File: src/rtl/tdm_demux.sv
// tdm_demux: steers a shared valid/ready stream into two registered output
// channels. The AND channel is selected by 1 and the OR channel by 0. The
// destination comes from in_sel, or from an internal alternating sequencer
// when auto_mode=1.
// Optional feature macro: TDM_DEMUX_COUNT_EN adds 8-bit saturating delivery
// counters. Without the macro, and_cnt/or_cnt read 0 and cnt_clr is ignored.
//
// Handshake semantics, identical on every port pair:
//   A transfer happens on a rising edge where valid && ready are both high.
//   A producer holds its data and valid stable until that transfer happens.
//   in_ready never depends on in_valid. and_valid and or_valid never depend
//   on and_ready or or_ready in the same cycle.
module tdm_demux #(
  parameter int WIDTH = 8
) (
  input  logic             clk,
  input  logic             rst_n,
  input  logic [WIDTH-1:0] in_data,
  input  logic             in_valid,
  input  logic             in_sel,
  output logic             in_ready,
  input  logic             auto_mode,
  output logic             slot_sel,
  output logic [WIDTH-1:0] and_data,
  output logic             and_valid,
  input  logic             and_ready,
  output logic [WIDTH-1:0] or_data,
  output logic             or_valid,
  input  logic             or_ready,
  input  logic             cnt_clr,
  output logic [7:0]       and_cnt,
  output logic [7:0]       or_cnt
);

  // The sequencer state is visible on slot_sel whenever auto_mode=1.
  typedef enum logic {
    SLOT_OR  = 1'b0,
    SLOT_AND = 1'b1
  } slot_t;

  slot_t state;
  slot_t state_next;
  logic  accept;
  logic  and_load;
  logic  or_load;
  logic  and_take;
  logic  or_take;

  assign slot_sel = auto_mode ? (state == SLOT_AND) : in_sel;

  // A destination can accept when its slot is empty, or when it drains on
  // the same edge (pass-through refill).
  assign in_ready = slot_sel ? (!and_valid || and_ready)
                             : (!or_valid  || or_ready);

  assign accept   = in_valid && in_ready;
  assign and_load = accept && slot_sel;
  assign or_load  = accept && !slot_sel;
  assign and_take = and_valid && and_ready;
  assign or_take  = or_valid && or_ready;

  // Sequencer state register.
  always_ff @(posedge clk or negedge rst_n) begin
    if (!rst_n) state <= SLOT_OR;
    else        state <= state_next;
  end

  // Sequencer next state: alternate on each accept. Outside auto mode the
  // state is pinned to SLOT_OR, so every auto burst starts with the OR slot.
  always_comb begin
    state_next = state;
    if (!auto_mode) begin
      state_next = SLOT_OR;
    end else if (accept) begin
      state_next = (state == SLOT_OR) ? SLOT_AND : SLOT_OR;
    end
  end

  // AND channel slot: data changes only on load; valid clears on drain
  // unless the slot is refilled on the same edge.
  always_ff @(posedge clk or negedge rst_n) begin
    if (!rst_n) begin
      and_data  <= '0;
      and_valid <= 1'b0;
    end else if (and_load) begin
      and_data  <= in_data;
      and_valid <= 1'b1;
    end else if (and_take) begin
      and_valid <= 1'b0;
    end
  end

  // OR channel slot: same behaviour as the AND slot.
  always_ff @(posedge clk or negedge rst_n) begin
    if (!rst_n) begin
      or_data  <= '0;
      or_valid <= 1'b0;
    end else if (or_load) begin
      or_data  <= in_data;
      or_valid <= 1'b1;
    end else if (or_take) begin
      or_valid <= 1'b0;
    end
  end

`ifdef TDM_DEMUX_COUNT_EN
  // Delivery counters: count channel handshakes and saturate at 255.
  // A clear takes priority over an increment in the same cycle.
  always_ff @(posedge clk or negedge rst_n) begin
    if (!rst_n) begin
      and_cnt <= 8'd0;
      or_cnt  <= 8'd0;
    end else if (cnt_clr) begin
      and_cnt <= 8'd0;
      or_cnt  <= 8'd0;
    end else begin
      if (and_take && (and_cnt != 8'hFF)) and_cnt <= and_cnt + 8'd1;
      if (or_take && (or_cnt != 8'hFF))   or_cnt  <= or_cnt + 8'd1;
    end
  end
`else
  logic unused_cnt_clr;
  assign unused_cnt_clr = cnt_clr;
  assign and_cnt = 8'd0;
  assign or_cnt  = 8'd0;
`endif

endmodule

File: config.mk
export PLATFORM = ihp-sg13g2
export DESIGN_NAME = tdm_demux
export DESIGN_NICKNAME = d
export VERILOG_FILES = /design/src/rtl/tdm_demux.sv
export SDC_FILE = /design/constraint.sdc
export NUM_CORES = 1
export LEC_CHECK = 0
export ABC_AREA = 1
export BUFFER_PORTS_ARGS = -buffer_cell sg13g2_buf_1
export CORE_AREA = 18 18 81 84
export DETAILED_ROUTE_END_ITERATION = 10
export DIE_AREA = 0 0 99 102
export PLACE_DENSITY = 0.75
export SETUP_SLACK_MARGIN = 0.15
export SYNTH_ARGS = -nofsm -noshare
export SYNTH_HDL_FRONTEND = slang
export SYNTH_SLANG_ARGS = --single-unit
File: constraint.sdc
create_clock -name clk -period 2.9 [get_ports clk]
set_clock_uncertainty 0.2 [all_clocks]
set_input_delay 0.29 -clock clk [delete_from_list [all_inputs] [get_ports clk]]
set_output_delay 0.29 -clock clk [all_outputs]
set_load 0.01 [all_outputs]
Word level (Yosys, flattened, before mapping)
Cells that the tools add are included.
{"block": "op_classes", "muxes": 9, "n_reduce_logical": 12, "n_eq_ne": 1}
{"operator": "1-bit two-way mux", "count": 9}
{"operator": "1-bit logical AND", "count": 5}
{"operator": "2-bit nonzero test", "count": 2}
{"operator": "1-bit logical NOT", "count": 3}
{"operator": "1-bit logical OR", "count": 2}
{"operator": "2-bit by 1-bit inequality test with 1-bit output, second input constant", "count": 1}
{"block": "totals", "register_bits": 19, "output_inout_bits": 36, "word_cells": 27, "input_bits": 16}

Logic depth before layout (Yosys ltp)
Gate-level depths: netlist of run 1.
{"block": "logic_depth", "depth_word": 6, "mapped_depth": 8, "mapped_depth_nobuf": 7}

Worst setup path before layout of run 1
OpenSTA, ideal clock, no wires.
{"block": "synth_timing", "path_kind": "input to register", "start": "in or_ready", "end": "reg or_data[0]", "arrival_time_ns": 0.779, "required_ns": 2.574, "slack_ns": 1.795, "setup_time_ns": 0.126, "path_buffers": 1, "path_stages": 6, "path_cell_list": "inv_1 -> nand2_2 -> nand3_1 -> nand2b_2 -> buf_8 -> o21ai_1"}
{"block": "synth_between", "elab_chain_cells": 4}
{"item": "start, declared", "line": "29", "text": "input logic or_ready,"}
{"item": "1-bit logical OR", "line": "54", "text": ": (!or_valid || or_ready);"}
{"item": "1-bit two-way mux", "line": "53", "text": "assign in_ready = slot_sel ? (!and_valid || and_ready)"}
{"item": "1-bit logical AND", "line": "56", "text": "assign accept = in_valid && in_ready;"}
{"item": "1-bit logical AND", "line": "58", "text": "assign or_load = accept && !slot_sel;"}
{"item": "end signal, assigned", "line": "99", "text": "or_data <= in_data;"}
{"item": "end, declared", "line": "27", "text": "output logic [WIDTH-1:0] or_data,"}
Every way passes these cells.
A chain may end at the register's enable or synchronous reset.

Worst setup path after layout of run 1
{"block": "layout_timing", "start": "reg and_valid", "end": "out in_ready"}
{"block": "layout_between", "elab_chain_cells": 3}
{"item": "start, declared", "line": "25", "text": "output logic and_valid,"}
{"item": "start signal, assigned", "line": "84", "text": "and_valid <= 1'b0;"}
{"item": "start signal, assigned", "line": "87", "text": "and_valid <= 1'b1;"}
{"item": "start signal, assigned", "line": "89", "text": "and_valid <= 1'b0;"}
{"item": "1-bit logical NOT", "line": "53"}
{"item": "1-bit logical OR", "line": "53"}
{"item": "1-bit two-way mux", "line": "53"}
{"item": "end, declared", "line": "21", "text": "output logic in_ready,"}
Every way passes these cells.

==> metrics.txt, run 1 <==
# TYPE chip_impl_metric gauge
chip_impl_info{name="run_status",value="complete, no violations"} 1
chip_impl_metric{name="cts_made_buffers",unit=""} 5
chip_impl_metric{name="portBuffers",unit=""} 34
chip_impl_info{name="worst_setup_path_start_kind",value="flip-flop"} 1
chip_impl_metric{name="worst_slew_margin_rel",unit="%"} 91.0
chip_impl_metric{name="post_synth_inst_count",unit=""} 103
chip_impl_metric{name="cp.buffers_inverters",unit=""} 2
chip_impl_metric{name="max_fanout_violation_count",unit=""} 0
chip_impl_info{name="tritoncts",value="done"} 1
chip_impl_info{name="root_buffer",value="buf_2"} 1
chip_impl_metric{name="yosysWarningCount",unit=""} 1
chip_impl_metric{name="grt_pass1_wl",unit="um"} 4910
chip_impl_metric{name="finish.net_count",unit=""} 162
chip_impl_info{name="layout.cells.most_common",value="buf_1"} 1
chip_impl_metric{name="viasPerCell",unit=""} 4.90
chip_impl_info{name="crit_family",value="simple AND/OR/NAND/NOR gates"} 1
chip_impl_metric{name="power.density",unit="mW/mm^2"} 329
chip_impl_metric{name="syn-mean-instance-area",unit="sq um"} 15.7
chip_impl_metric{name="cts-resized-gates",unit=""} 0
chip_impl_info{name="most-common-layout-cells",value="buf_1 (40), nand2_1 (21), dfrbpq_1 (19)"} 1
chip_impl_metric{name="timing.reg2reg.setup_slack",unit="ns"} 1.77
chip_impl_metric{name="cts.path.max_buffers",unit=""} 2
chip_impl_metric{name="worst-path-max-fanout",unit=""} 3
chip_impl_metric{name="placed_cells_incl_taps",unit=""} 139
chip_impl_metric{name="grt_pass1_vias",unit=""} 742
chip_impl_metric{name="routed_wire_length_per_instance",unit="um"} 22.2
chip_impl_metric{name="postLayoutSetupSlackWorst",unit="ns"} 1.59
chip_impl_metric{name="placement_rows",unit=""} 17
chip_impl_metric{name="power",unit="W"} 0.000625
chip_impl_metric{name="overall_overflow_remaining_after_global_route",unit=""} 0
chip_impl_info{name="hp-class",value="in -> reg"} 1
chip_impl_info{name="worst_hold_path.endpoint",value="or_data[1]"} 1
chip_impl_metric{name="synth_area",unit="sq mm"} 0.00162
chip_impl_metric{name="tightest_slew",unit="ns"} 0.226
chip_impl_metric{name="number_of_antenna_violations_at_the_first_check_in_global_routing",unit=""} 0
chip_impl_metric{name="total_wire_length",unit="um"} 3220
chip_impl_metric{name="number_of_register_bits_inferred_by_synthesis",unit=""} 19
chip_impl_metric{name="power_frac_comb",unit="%"} 16.3
chip_impl_metric{name="drt-pass1-iter-count",unit=""} 4
chip_impl_metric{name="ff2ff_path_depth",unit=""} 5
chip_impl_metric{name="clockPowerShare",unit="%"} 14.1
chip_impl_metric{name="worst_path_max_stage_delay",unit="ns"} 0.19
chip_impl_metric{name="post-cts-setup-buffer-count",unit=""} 0
chip_impl_metric{name="antenna_violating_nets_left",unit=""} 0
chip_impl_info{name="synth_top_cells_by_area",value="dfrbpq_1 (57%), nand2_1 (9.4%), o21ai_1 (8.9%), buf_1 (7.2%), inv_1 (4.4%)"} 1
chip_impl_metric{name="internal-power",unit="W"} 0.000492
chip_impl_metric{name="seq_area_frac_synth",unit="%"} 57.4
chip_impl_metric{name="place_ws",unit="ns"} 1.54
chip_impl_metric{name="cts.htree.levels",unit=""} 2
chip_impl_metric{name="num-fill-cells",unit=""} 257
chip_impl_metric{name="antenna-diode-count",unit=""} 0
chip_impl_info{name="synth.largest_area_cell",value="dfrbpq_1"} 1
chip_impl_metric{name="holdBufCountCts",unit=""} 0
chip_impl_metric{name="data_arrival_time_of_the_critical_path",unit="ns"} 0.82
chip_impl_metric{name="min_delay_path_depth",unit=""} 3
chip_impl_metric{name="die_width",unit="um"} 99
chip_impl_metric{name="hold_viol",unit=""} 0
chip_impl_metric{name="power.switching",unit="W"} 0.000133
chip_impl_metric{name="area_of_placed_instances",unit="sq mm"} 0.00185
chip_impl_metric{name="first_iteration_detailed_routing_drc_count",unit=""} 36
chip_impl_metric{name="dpl.hpwl",unit="um"} 2680
chip_impl_metric{name="tns",unit="ns"} 0
chip_impl_metric{name="finish_stage_setup_viols",unit=""} 0
chip_impl_metric{name="post_route_cells_drive_above_1_share",unit="%"} 7.59
chip_impl_info{name="hp-start",value="in_data[1]"} 1
chip_impl_metric{name="fp.coreArea",unit="sq mm"} 0.00401
chip_impl_metric{name="drc_errors",unit=""} 0
chip_impl_metric{name="number_of_slew_limit_violations_in_the_final_report",unit=""} 0
chip_impl_info{name="crit-reg2reg-launch",value="state"} 1
chip_impl_metric{name="pin_count_of_the_biggest_net_entering_global_routing",unit=""} 9
chip_impl_metric{name="num_vias",unit=""} 711
chip_impl_info{name="timing_worst_setup_path_type",value="reg -> out"} 1
chip_impl_info{name="grt_setup_unrepaired",value="false"} 1
chip_impl_metric{name="ys_types",unit=""} 15
chip_impl_metric{name="routabilityCongestion",unit=""} 0.526
chip_impl_metric{name="seq_power_share",unit="%"} 69.5
chip_impl_info{name="cp_cell_sequence",value="nor2b_1 > inv_1 > nand2_1 > nand2_1 > buf_1"} 1
chip_impl_metric{name="insertion_delay_of_the_later_clocked_pin_in_the_worst_skew_pair",unit="ns"} 0.18
chip_impl_metric{name="static_leakage",unit="nW"} 136
chip_impl_metric{name="maxCapViolations",unit=""} 0
chip_impl_metric{name="fp.dieArea",unit="sq mm"} 0.0101
chip_impl_metric{name="syn2layout_area_growth",unit="%"} 17.1
chip_impl_metric{name="post-route-period-util",unit="%"} 45.2
chip_impl_metric{name="synth_top_area_share",unit="%"} 57.4
chip_impl_metric{name="worst_setup_hold_path_clk_slew",unit="ns"} 0.06
chip_impl_metric{name="switching_share",unit="%"} 21.2
chip_impl_metric{name="tapcell.inserted",unit=""} 0
chip_impl_info{name="worst_setup_path_end_kind",value="primary output"} 1
chip_impl_metric{name="dieHeight",unit="um"} 102
chip_impl_metric{name="post-route-cell-area",unit="sq mm"} 0.00190
chip_impl_metric{name="worst-endpoint-required",unit="ns"} 2.41
chip_impl_metric{name="instances_no_fill",unit=""} 145
chip_impl_metric{name="worst_ir_drop_vdd",unit="mV"} 2.24
chip_impl_metric{name="cts.sinks",unit=""} 19
chip_impl_metric{name="fin_crit",unit="ns"} 1.31
chip_impl_metric{name="io-pin-count",unit=""} 52
chip_impl_info{name="crit_slowest_cell",value="dfrbpq_1"} 1
chip_impl_metric{name="global_route.usage.total",unit="%"} 4.69
chip_impl_info{name="reg2reg_to",value="or_data[6]"} 1
chip_impl_info{name="most_frequent_cp_cell",value="nand2_1"} 1
chip_impl_metric{name="initial_utilization",unit="%"} 40.5
chip_impl_metric{name="max_freq",unit="GHz"} 0.763
## power groups by stage
| stage | clock network [W] | logic (W) | registers [W] |
|---|---|---|---|
| finish | 0.0000884 | 0.000102 | 0.000435 |
| global route | 0.000102 | 0.000117 | 0.000438 |
| CTS | 0.0000922 | 0.000104 | 0.000435 |
| detailed placement | 0 | 0.000104 | 0.000440 |
| global placement | 0 | 0.0000996 | 0.000439 |
| floorplan | 0 | 0.0000500 | 0.000450 |
## cell usage after synthesis (all sizes together)
master	instances
buf	19
nand3	5
o21ai	16
dfrbpq	19
nor2b	1
nand2b	1
nand4	1
a21oi	1
tielo	1
nand2	25
inv	14
## worst max-delay path by stage
stage / cells past startpoint / end / startpoint / slack (ns)
2_1_floorplan: 6 / or_data[0] / or_ready / 1.79
3_3_place_gp: 7 / or_data[1] / auto_mode / 1.60
3_5_place_dp: 7 / or_data[6] / auto_mode / 1.54
4_1_cts: 5 / in_ready / and_valid / 1.58
5_1_grt: 5 / in_ready / and_valid / 1.49
6_report: 5 / in_ready / and_valid / 1.59
## stage by stage
stage / utilization [%] / hold WS, ns
detailed placement: 46.1 / 0.0806
global route: 47.4 / 0.0723
CTS: 47.4 / 0.0736
global placement: 46.1 / 0.0771
floorplan: - / 0.0916
finish: 47.4 / 0.0809
## flip-flops by register name (all words and copies together), names as in the netlist
name       flops
and_data       8
and_valid      1
or_data        8
or_valid       1
state          1
## cell type report
type	count	area [sq um]	area share (%)
clock buffers	5	45.4	2.39
clock inverters	1	5.44	0.287
multi-input cells	50	430	22.6
repair buffers	40	290	15.3
tie cells	16	116	6.11
flip-flops and latches	19	931	49.0
inverters	14	81.6	4.30
## worst register-to-register path, delay by kind of cell (launching register included)
kind,cells,stage delay (ns)
AND/OR/NAND/NOR,3,0.34
flip-flops,1,0.20
buffers and inverters,1,0.15
AO/OA/AOI/OAI,1,0.12
## kinds of logic (layout without fill, tap and decap cells)
group                  after synthesis  after routing  share of synthesized area (%)
AOI/OAI and AO/OA                   17             17                           9.51
and+or+nand+nor                     33             33                           17.0
DFF                                 19             19                           57.4
other                                1             16                          0.447
buffers and inverters               33             60                           15.7
## metal layers
layer   global-route usage (%)  up-vias  wire length [um]
Metal4                   0.141        0                69
Metal3                    7.32       19              1450
Metal5                       0        -                 0
Metal2                    11.8      306              1700
Metal1                       -      386                 -
Power figures use the tool's default switching activity.
==> run 2, diff against run 1 <==
CORE_AREA = default   (was 18 18 81 84)
CORE_MARGIN = 18   (was default)
CORE_UTILIZATION = 41   (was default)
DIE_AREA = default   (was 0 0 99 102)
PLACE_DENSITY = 0.77   (was 0.75)
clock period = 1.2 ns   (was 2.9 ns; I/O delays follow)
==> metrics.txt, run 2 (synthesis gave the netlist of run 1 again) <==
# TYPE chip_impl_metric gauge
chip_impl_metric{name="hold_viol",unit=""} 0
chip_impl_metric{name="number_of_slew_limit_violations_in_the_final_report",unit=""} 0
chip_impl_info{name="worst_setup_path_end_kind",value="primary output"} 1
chip_impl_metric{name="drt-pass1-iter-count",unit=""} 4
chip_impl_metric{name="cts_made_buffers",unit=""} 5
chip_impl_metric{name="dieHeight",unit="um"} 98.9
chip_impl_info{name="grt_setup_unrepaired",value="true"} 1
chip_impl_info{name="reg2reg_to",value="or_data[7]"} 1
chip_impl_metric{name="postLayoutSetupSlackWorst",unit="ns"} 0.123
chip_impl_metric{name="routed_wire_length_per_instance",unit="um"} 21.4
chip_impl_metric{name="insertion_delay_of_the_later_clocked_pin_in_the_worst_skew_pair",unit="ns"} 0.19
chip_impl_metric{name="tapcell.inserted",unit=""} 0
chip_impl_metric{name="power",unit="W"} 0.00157
chip_impl_metric{name="antenna-diode-count",unit=""} 0
chip_impl_metric{name="worst_ir_drop_vdd",unit="mV"} 4.40
chip_impl_metric{name="worst-endpoint-required",unit="ns"} 0.88
chip_impl_info{name="timing_worst_setup_path_type",value="reg -> out"} 1
chip_impl_metric{name="fp.dieArea",unit="sq mm"} 0.00978
chip_impl_info{name="most-common-layout-cells",value="buf_1 (38), nand2_1 (20), dfrbpq_1 (18)"} 1
chip_impl_metric{name="initial_utilization",unit="%"} 43.0
chip_impl_metric{name="cts.htree.levels",unit=""} 2
chip_impl_metric{name="post_route_cells_drive_above_1_share",unit="%"} 14.0
chip_impl_metric{name="syn2layout_area_growth",unit="%"} 36.9
chip_impl_metric{name="finish_stage_setup_viols",unit=""} 0
chip_impl_info{name="crit-reg2reg-launch",value="state"} 1
chip_impl_info{name="crit_path_end",value="in_ready"} 1
chip_impl_metric{name="place_ws",unit="ns"} 0.0407
chip_impl_metric{name="grt_pass1_vias",unit=""} 819
chip_impl_metric{name="tns",unit="ns"} 0
chip_impl_metric{name="dpl.hpwl",unit="um"} 2660
chip_impl_metric{name="total_wire_length",unit="um"} 3500
chip_impl_metric{name="timing.reg2reg.setup_slack",unit="ns"} 0.16
chip_impl_metric{name="pin_count_of_the_biggest_net_entering_global_routing",unit=""} 9
chip_impl_metric{name="die_width",unit="um"} 98.9
chip_impl_metric{name="first_iteration_detailed_routing_drc_count",unit=""} 24
chip_impl_metric{name="worst_slew_margin_rel",unit="%"} 95.3
chip_impl_info{name="tritoncts",value="done"} 1
chip_impl_metric{name="worst_setup_hold_path_clk_slew",unit="ns"} 0.05
chip_impl_metric{name="post-route-period-util",unit="%"} 89.7
chip_impl_metric{name="fin_util",unit="%"} 58.8
chip_impl_metric{name="cts.sinks",unit=""} 19
chip_impl_metric{name="num_vias",unit=""} 781
chip_impl_metric{name="cts.path.max_buffers",unit=""} 2
chip_impl_metric{name="viasPerCell",unit=""} 4.76
chip_impl_metric{name="overall_overflow_remaining_after_global_route",unit=""} 0
chip_impl_metric{name="max_fanout_violation_count",unit=""} 0
chip_impl_info{name="layout.cells.most_common",value="buf_1"} 1
chip_impl_metric{name="data_arrival_time_of_the_critical_path",unit="ns"} 0.76
chip_impl_metric{name="tightest_slew",unit="ns"} 0.117
chip_impl_info{name="crit_slowest_cell",value="dfrbpq_1"} 1
chip_impl_metric{name="static_leakage",unit="nW"} 109
chip_impl_metric{name="drc_errors",unit=""} 0
chip_impl_info{name="cp_cell_sequence",value="nor2b_2 > inv_1 > nand2_1 > nand2_2 > buf_2"} 1
chip_impl_info{name="worst_setup_path_start_kind",value="flip-flop"} 1
chip_impl_metric{name="worst-path-max-fanout",unit=""} 2
chip_impl_info{name="hp-class",value="in -> reg"} 1
chip_impl_metric{name="maxCapViolations",unit=""} 0
chip_impl_metric{name="grt_pass1_wl",unit="um"} 5300
chip_impl_metric{name="placed_cells_incl_taps",unit=""} 139
chip_impl_metric{name="fp.coreArea",unit="sq mm"} 0.00377
chip_impl_metric{name="routabilityCongestion",unit=""} 0.533
chip_impl_info{name="run_status",value="complete, no violations"} 1
chip_impl_metric{name="io-pin-count",unit=""} 52
chip_impl_info{name="biggestRegsByFlops",value="and_data: 8 flops, or_data: 8 flops"} 1
chip_impl_metric{name="fin_crit",unit="ns"} 1.08
chip_impl_metric{name="global_route.usage.total",unit="%"} 5.23
chip_impl_info{name="cp-startpoint",value="and_valid"} 1
chip_impl_metric{name="finish.net_count",unit=""} 181
chip_impl_metric{name="antenna_violating_nets_left",unit=""} 0
chip_impl_metric{name="portBuffers",unit=""} 34
chip_impl_metric{name="worst_path_max_stage_delay",unit="ns"} 0.20
chip_impl_metric{name="ff2ff_path_depth",unit=""} 5
chip_impl_metric{name="max_freq",unit="GHz"} 0.929
chip_impl_metric{name="number_of_antenna_violations_at_the_first_check_in_global_routing",unit=""} 0
chip_impl_metric{name="instances_no_fill",unit=""} 164
chip_impl_metric{name="power.density",unit="mW/mm^2"} 709
chip_impl_info{name="root_buffer",value="buf_2"} 1
chip_impl_metric{name="placement_rows",unit=""} 16
-- run 2: changes by cell type in the layout (fill, tap and decap cells not counted), sizes merged --
cell | previous run | this run
dlygate4sd3 | 0 | 12
buf | 45 | 52
-- run 2: critical path, delay by kind of cell, from the launching register on --
kind / cells / cell delay [ns]
buffers and inverters: 2 / 0.14
DFF: 1 / 0.20
and+or+nand+nor: 3 / 0.23
-- run 2: final cells by class --
class                           instances  area, sq um
Multi-Input combinational cell         50          437
Clock buffer                            5         45.4
Inverter                               14         81.6
Fill cell                             209         1550
Clock inverter                          1         5.44
Tie cell                               16          116
Timing Repair Buffer                   59          602
Sequential cell                        19          933
-- run 2: worst min path at each step --
stage,from,endpoint,slack (ns),depth (start not counted)
CTS,and_ready,and_valid,-0.003,5
global placement,and_data[2],and_data[2],0.08,2
global route,and_ready,and_valid,0.03,5
finish,and_ready,and_valid,0.02,5
floorplan,rst_n,and_data[0],0.02,0
detailed placement,or_data[1],or_data[1],0.08,2
-- run 2: routing by layer --
layer   global-route usage [%]  up-vias  routed length [um]
Metal3                    7.70       16                1500
Metal5                       0        -                   0
Metal1                       -      424                   -
Metal4                       0        0                  83
Metal2                    14.0      341                1930
-- run 2: metrics by stage --
step           cell area [sq um]  hold slack, ns
3_3_place_gp                1850          0.0760
6_report                    2220          0.0195
4_1_cts                     2120        -0.00294
2_1_floorplan               1730          0.0170
3_5_place_dp                1850          0.0794
5_1_grt                     2220          0.0308
-- run 2: power by group --
part | total [W] | internal, W | switching [W]
registers | 0.00105 | 0.00101 | 0.0000398
logic | 0.000306 | 0.000140 | 0.000166
clock network | 0.000215 | 0.0000853 | 0.000130
-- run 2: what timing repair did --
item / in CTS / in global routing
hold buffers: 12 / 0
setup buffers: 2 / 5
gates resized for setup: 5 / 13
hold endpoints to repair: 22 / 0
endpoints found under the setup margin: 17 / 33
pin swaps: 1 / 2
==> run 3, diff against run 2 <==
ABC_AREA = default   (was 1)
CORE_AREA = 18 18 81 84   (was default)
CORE_MARGIN = default   (was 18)
CORE_UTILIZATION = default   (was 41)
DIE_AREA = 0 0 99 102   (was default)
PLACE_DENSITY = 0.74   (was 0.77)
==> metrics.txt, run 3 <==
# TYPE chip_impl_metric gauge
chip_impl_metric{name="max_freq",unit="GHz"} 0.900
chip_impl_metric{name="max_fanout_violation_count",unit=""} 0
chip_impl_metric{name="post_route_cells_drive_above_1_share",unit="%"} 12.9
chip_impl_metric{name="routabilityCongestion",unit=""} 0.506
chip_impl_metric{name="tapcell.inserted",unit=""} 0
chip_impl_info{name="synthMostInstantiatedCell",value="dfrbpq_1"} 1
chip_impl_metric{name="ys_types",unit=""} 14
chip_impl_metric{name="syn2layout_area_growth",unit="%"} 37.7
chip_impl_info{name="timing_worst_setup_path_type",value="reg -> out"} 1
chip_impl_info{name="run_status",value="complete, no violations"} 1
chip_impl_metric{name="timing.reg2reg.setup_slack",unit="ns"} 0.10
chip_impl_metric{name="ff2ff_path_depth",unit=""} 4
chip_impl_metric{name="die_width",unit="um"} 99
chip_impl_metric{name="placement_rows",unit=""} 17
chip_impl_info{name="hp-class",value="in -> async"} 1
chip_impl_metric{name="tns",unit="ns"} 0
chip_impl_metric{name="cts.sinks",unit=""} 19
chip_impl_metric{name="first_iteration_detailed_routing_drc_count",unit=""} 23
chip_impl_metric{name="finish.net_count",unit=""} 141
chip_impl_metric{name="use_metal3",unit="%"} 6.09
chip_impl_metric{name="worst-path-max-fanout",unit=""} 5
chip_impl_info{name="synth_comb_area_leader",value="multiplexers"} 1
chip_impl_metric{name="yosys-mux-area-fraction",unit="%"} 22.1
chip_impl_metric{name="antenna_violating_nets_left",unit=""} 0
chip_impl_metric{name="dieHeight",unit="um"} 102
chip_impl_metric{name="pin_count_of_the_biggest_net_entering_global_routing",unit=""} 9
chip_impl_metric{name="post-route-cell-area",unit="sq mm"} 0.00206
chip_impl_metric{name="power.density",unit="mW/mm^2"} 790
chip_impl_metric{name="tightest_slew",unit="ns"} 0.174
chip_impl_metric{name="fp.coreArea",unit="sq mm"} 0.00401
chip_impl_info{name="biggestRegsByFlops",value="and_data: 8 flops, or_data: 8 flops"} 1
chip_impl_metric{name="number_of_register_bits_inferred_by_synthesis",unit=""} 19
chip_impl_metric{name="dpl.hpwl",unit="um"} 2500
chip_impl_info{name="reg2reg_to",value="or_data[1]"} 1
chip_impl_metric{name="drc_errors",unit=""} 0
chip_impl_metric{name="viasPerCell",unit=""} 4.72
chip_impl_info{name="ys_dominant_reg_cell",value="dfrbpq_1"} 1
chip_impl_metric{name="fp.dieArea",unit="sq mm"} 0.0101
chip_impl_metric{name="worst-endpoint-required",unit="ns"} 0.88
chip_impl_info{name="layout.cells.most_common",value="buf_1"} 1
chip_impl_metric{name="cts.htree.levels",unit=""} 2
chip_impl_metric{name="postLayoutSetupSlackWorst",unit="ns"} 0.0890
chip_impl_metric{name="num-fill-cells",unit=""} 238
chip_impl_info{name="most-common-layout-cells",value="buf_1 (36), dfrbpq_1 (17), mux2_1 (16), tielo (16), dlygate4sd3_1 (11)"} 1
chip_impl_info{name="crit_slowest_cell",value="dfrbpq_2"} 1
chip_impl_metric{name="finish_stage_setup_viols",unit=""} 0
chip_impl_metric{name="portBuffers",unit=""} 34
chip_impl_metric{name="grt_pass1_vias",unit=""} 671
chip_impl_metric{name="groute.layer.metal4.usage",unit="%"} 0
chip_impl_metric{name="worst_slew_margin_rel",unit="%"} 93.1
chip_impl_info{name="crit-reg2reg-launch",value="state"} 1
chip_impl_metric{name="antenna-diode-count",unit=""} 0
chip_impl_info{name="worst_setup_path_start_kind",value="flip-flop"} 1
chip_impl_info{name="root_buffer",value="buf_2"} 1
chip_impl_metric{name="fin_crit",unit="ns"} 1.11
chip_impl_metric{name="global_route.usage.total",unit="%"} 4.90
chip_impl_info{name="most_frequent_cp_cell",value="mux2_2"} 1
chip_impl_metric{name="place_ws",unit="ns"} 0.0420
chip_impl_info{name="cp_cell_sequence",value="mux2_2 > mux2_2 > buf_2"} 1
chip_impl_info{name="tritoncts",value="done"} 1
chip_impl_info{name="grt_setup_unrepaired",value="true"} 1
chip_impl_metric{name="parity_gate_share_of_the_synthesized_area_counting_xor_and_xnor_cells",unit="%"} 0
chip_impl_metric{name="insertion_delay_of_the_later_clocked_pin_in_the_worst_skew_pair",unit="ns"} 0.19
chip_impl_metric{name="syn-mean-instance-area",unit="sq um"} 22.7
chip_impl_metric{name="seq_area_frac_synth",unit="%"} 62.2
chip_impl_metric{name="worst_setup_hold_path_clk_slew",unit="ns"} 0.07
chip_impl_metric{name="grt_pass1_wl",unit="um"} 5090
chip_impl_info{name="synth_commonest_cells",value="dfrbpq_1 (19), buf_1 (16), mux2_1 (16)"} 1
chip_impl_metric{name="post_synth_inst_count",unit=""} 66
chip_impl_metric{name="maxCapViolations",unit=""} 0
chip_impl_metric{name="grt.metal2_usage",unit="%"} 14.4
chip_impl_metric{name="worst_path_max_stage_delay",unit="ns"} 0.20
chip_impl_metric{name="overall_overflow_remaining_after_global_route",unit=""} 0
chip_impl_metric{name="yosys.area_share.simple",unit="%"} 5.94
chip_impl_metric{name="drt-pass1-iter-count",unit=""} 4
chip_impl_metric{name="synth_area",unit="sq mm"} 0.00150
chip_impl_metric{name="total_wire_length",unit="um"} 3260
chip_impl_metric{name="num_vias",unit=""} 585
chip_impl_metric{name="initial_utilization",unit="%"} 37.3
chip_impl_info{name="synth.largest_area_cell",value="dfrbpq_1"} 1
chip_impl_metric{name="yosysWarningCount",unit=""} 1
chip_impl_metric{name="compound_gate_fraction_of_synth_area",unit="%"} 0.606
chip_impl_metric{name="area_of_placed_instances",unit="sq mm"} 0.00178
chip_impl_metric{name="io-pin-count",unit=""} 52
chip_impl_info{name="grt_most_used_layer",value="Metal2"} 1
chip_impl_metric{name="number_of_slew_limit_violations_in_the_final_report",unit=""} 0
chip_impl_info{name="synth_top_cells_by_area",value="dfrbpq_1 (62%), mux2_1 (19%), buf_1 (7.8%), mux2_2 (2.7%), nand2b_1 (1.2%)"} 1
chip_impl_metric{name="cts.path.max_buffers",unit=""} 2
chip_impl_metric{name="worst_ir_drop_vdd",unit="mV"} 4.06
chip_impl_metric{name="synth_top_area_share",unit="%"} 62.2
chip_impl_info{name="worst_setup_path_end_kind",value="primary output"} 1
chip_impl_metric{name="data_arrival_time_of_the_critical_path",unit="ns"} 0.79
chip_impl_metric{name="static_leakage",unit="nW"} 132
chip_impl_metric{name="hold_viol",unit=""} 0
chip_impl_metric{name="holdWs",unit="ns"} 0.0235
chip_impl_metric{name="cts_made_buffers",unit=""} 5
chip_impl_metric{name="post-route-period-util",unit="%"} 92.6
chip_impl_metric{name="routed_wire_length_per_instance",unit="um"} 26.3
chip_impl_metric{name="number_of_antenna_violations_at_the_first_check_in_global_routing",unit=""} 0
-- run 3: changes by cell type after synthesis, sizes merged, moves of 2 or more --
cell,previous run,this run
nand2,25,2
mux2,0,18
o21ai,16,1
inv,14,1
nand3,5,2
buf,19,17
-- run 3: through the flow --
| step | utilization [%] | power, W | std cells |
|---|---|---|---|
| after detailed placement | 44.3 | 0.00138 | 104 |
| final | 51.4 | 0.00163 | 124 |
| after CTS | 51.3 | 0.00163 | 124 |
| after global routing | 51.4 | 0.00170 | 124 |
| after floorplan | - | 0.00125 | 81 |
| after global placement | 44.3 | 0.00137 | 104 |
-- run 3: report_power, final --
group / total (W) / switching, W / internal (W)
sequential: 0.00108 / 0.0000453 / 0.00104
clock: 0.000226 / 0.000140 / 0.0000855
combinational: 0.000321 / 0.000145 / 0.000175
-- run 3: worst max-delay path by stage --
stage	end	cells after the start	start
2_1_floorplan	or_data[0]	3	state
3_3_place_gp	or_data[3]	5	auto_mode
3_5_place_dp	or_data[6]	5	auto_mode
4_1_cts	in_ready	3	state
5_1_grt	in_ready	3	state
6_report	in_ready	3	state
-- run 3: critical path: cells and delay by family (launching register included) --
family | cells | cell delay [ns]
buffers and inverters | 1 | 0.09
flip-flops | 1 | 0.20
multiplexers | 2 | 0.32
-- run 3: area by class of cell --
class                   instances  area (sq um)  share of cell area [%]
inverters                       1          5.44                   0.264
flip-flops and latches         19           934                    45.3
multi-input cells              28           428                    20.8
repair buffers                 54           526                    25.5
tie cells                      16           116                    5.63
clock inverters                 1          5.44                   0.264
clock buffers                   5          45.4                    2.20
-- run 3: repair_timing --
item,in CTS,in global routing
setup endpoints to repair,18,20
setup buffers,2,0
pin swaps,0,1
hold endpoints to repair,19,0
gates resized for setup,5,3
hold buffers,12,0
-- run 3: cell families (layout without fill, tap and decap cells) --
family | count (synthesis) | count (layout)
mux | 18 | 18
flops | 19 | 19
other cells | 1 | 16
buf+inv | 18 | 61
compound gates | 1 | 1
simple gates | 9 | 9
-- run 3: per-layer routing --
layer   part of all wire, %  up-vias  routed length, um
Metal3                   36        8               1160
Metal4                 0.49        0                 16
Metal1                    -      321                  -
Metal5                    0        -                  0
Metal2                   64      256               2080
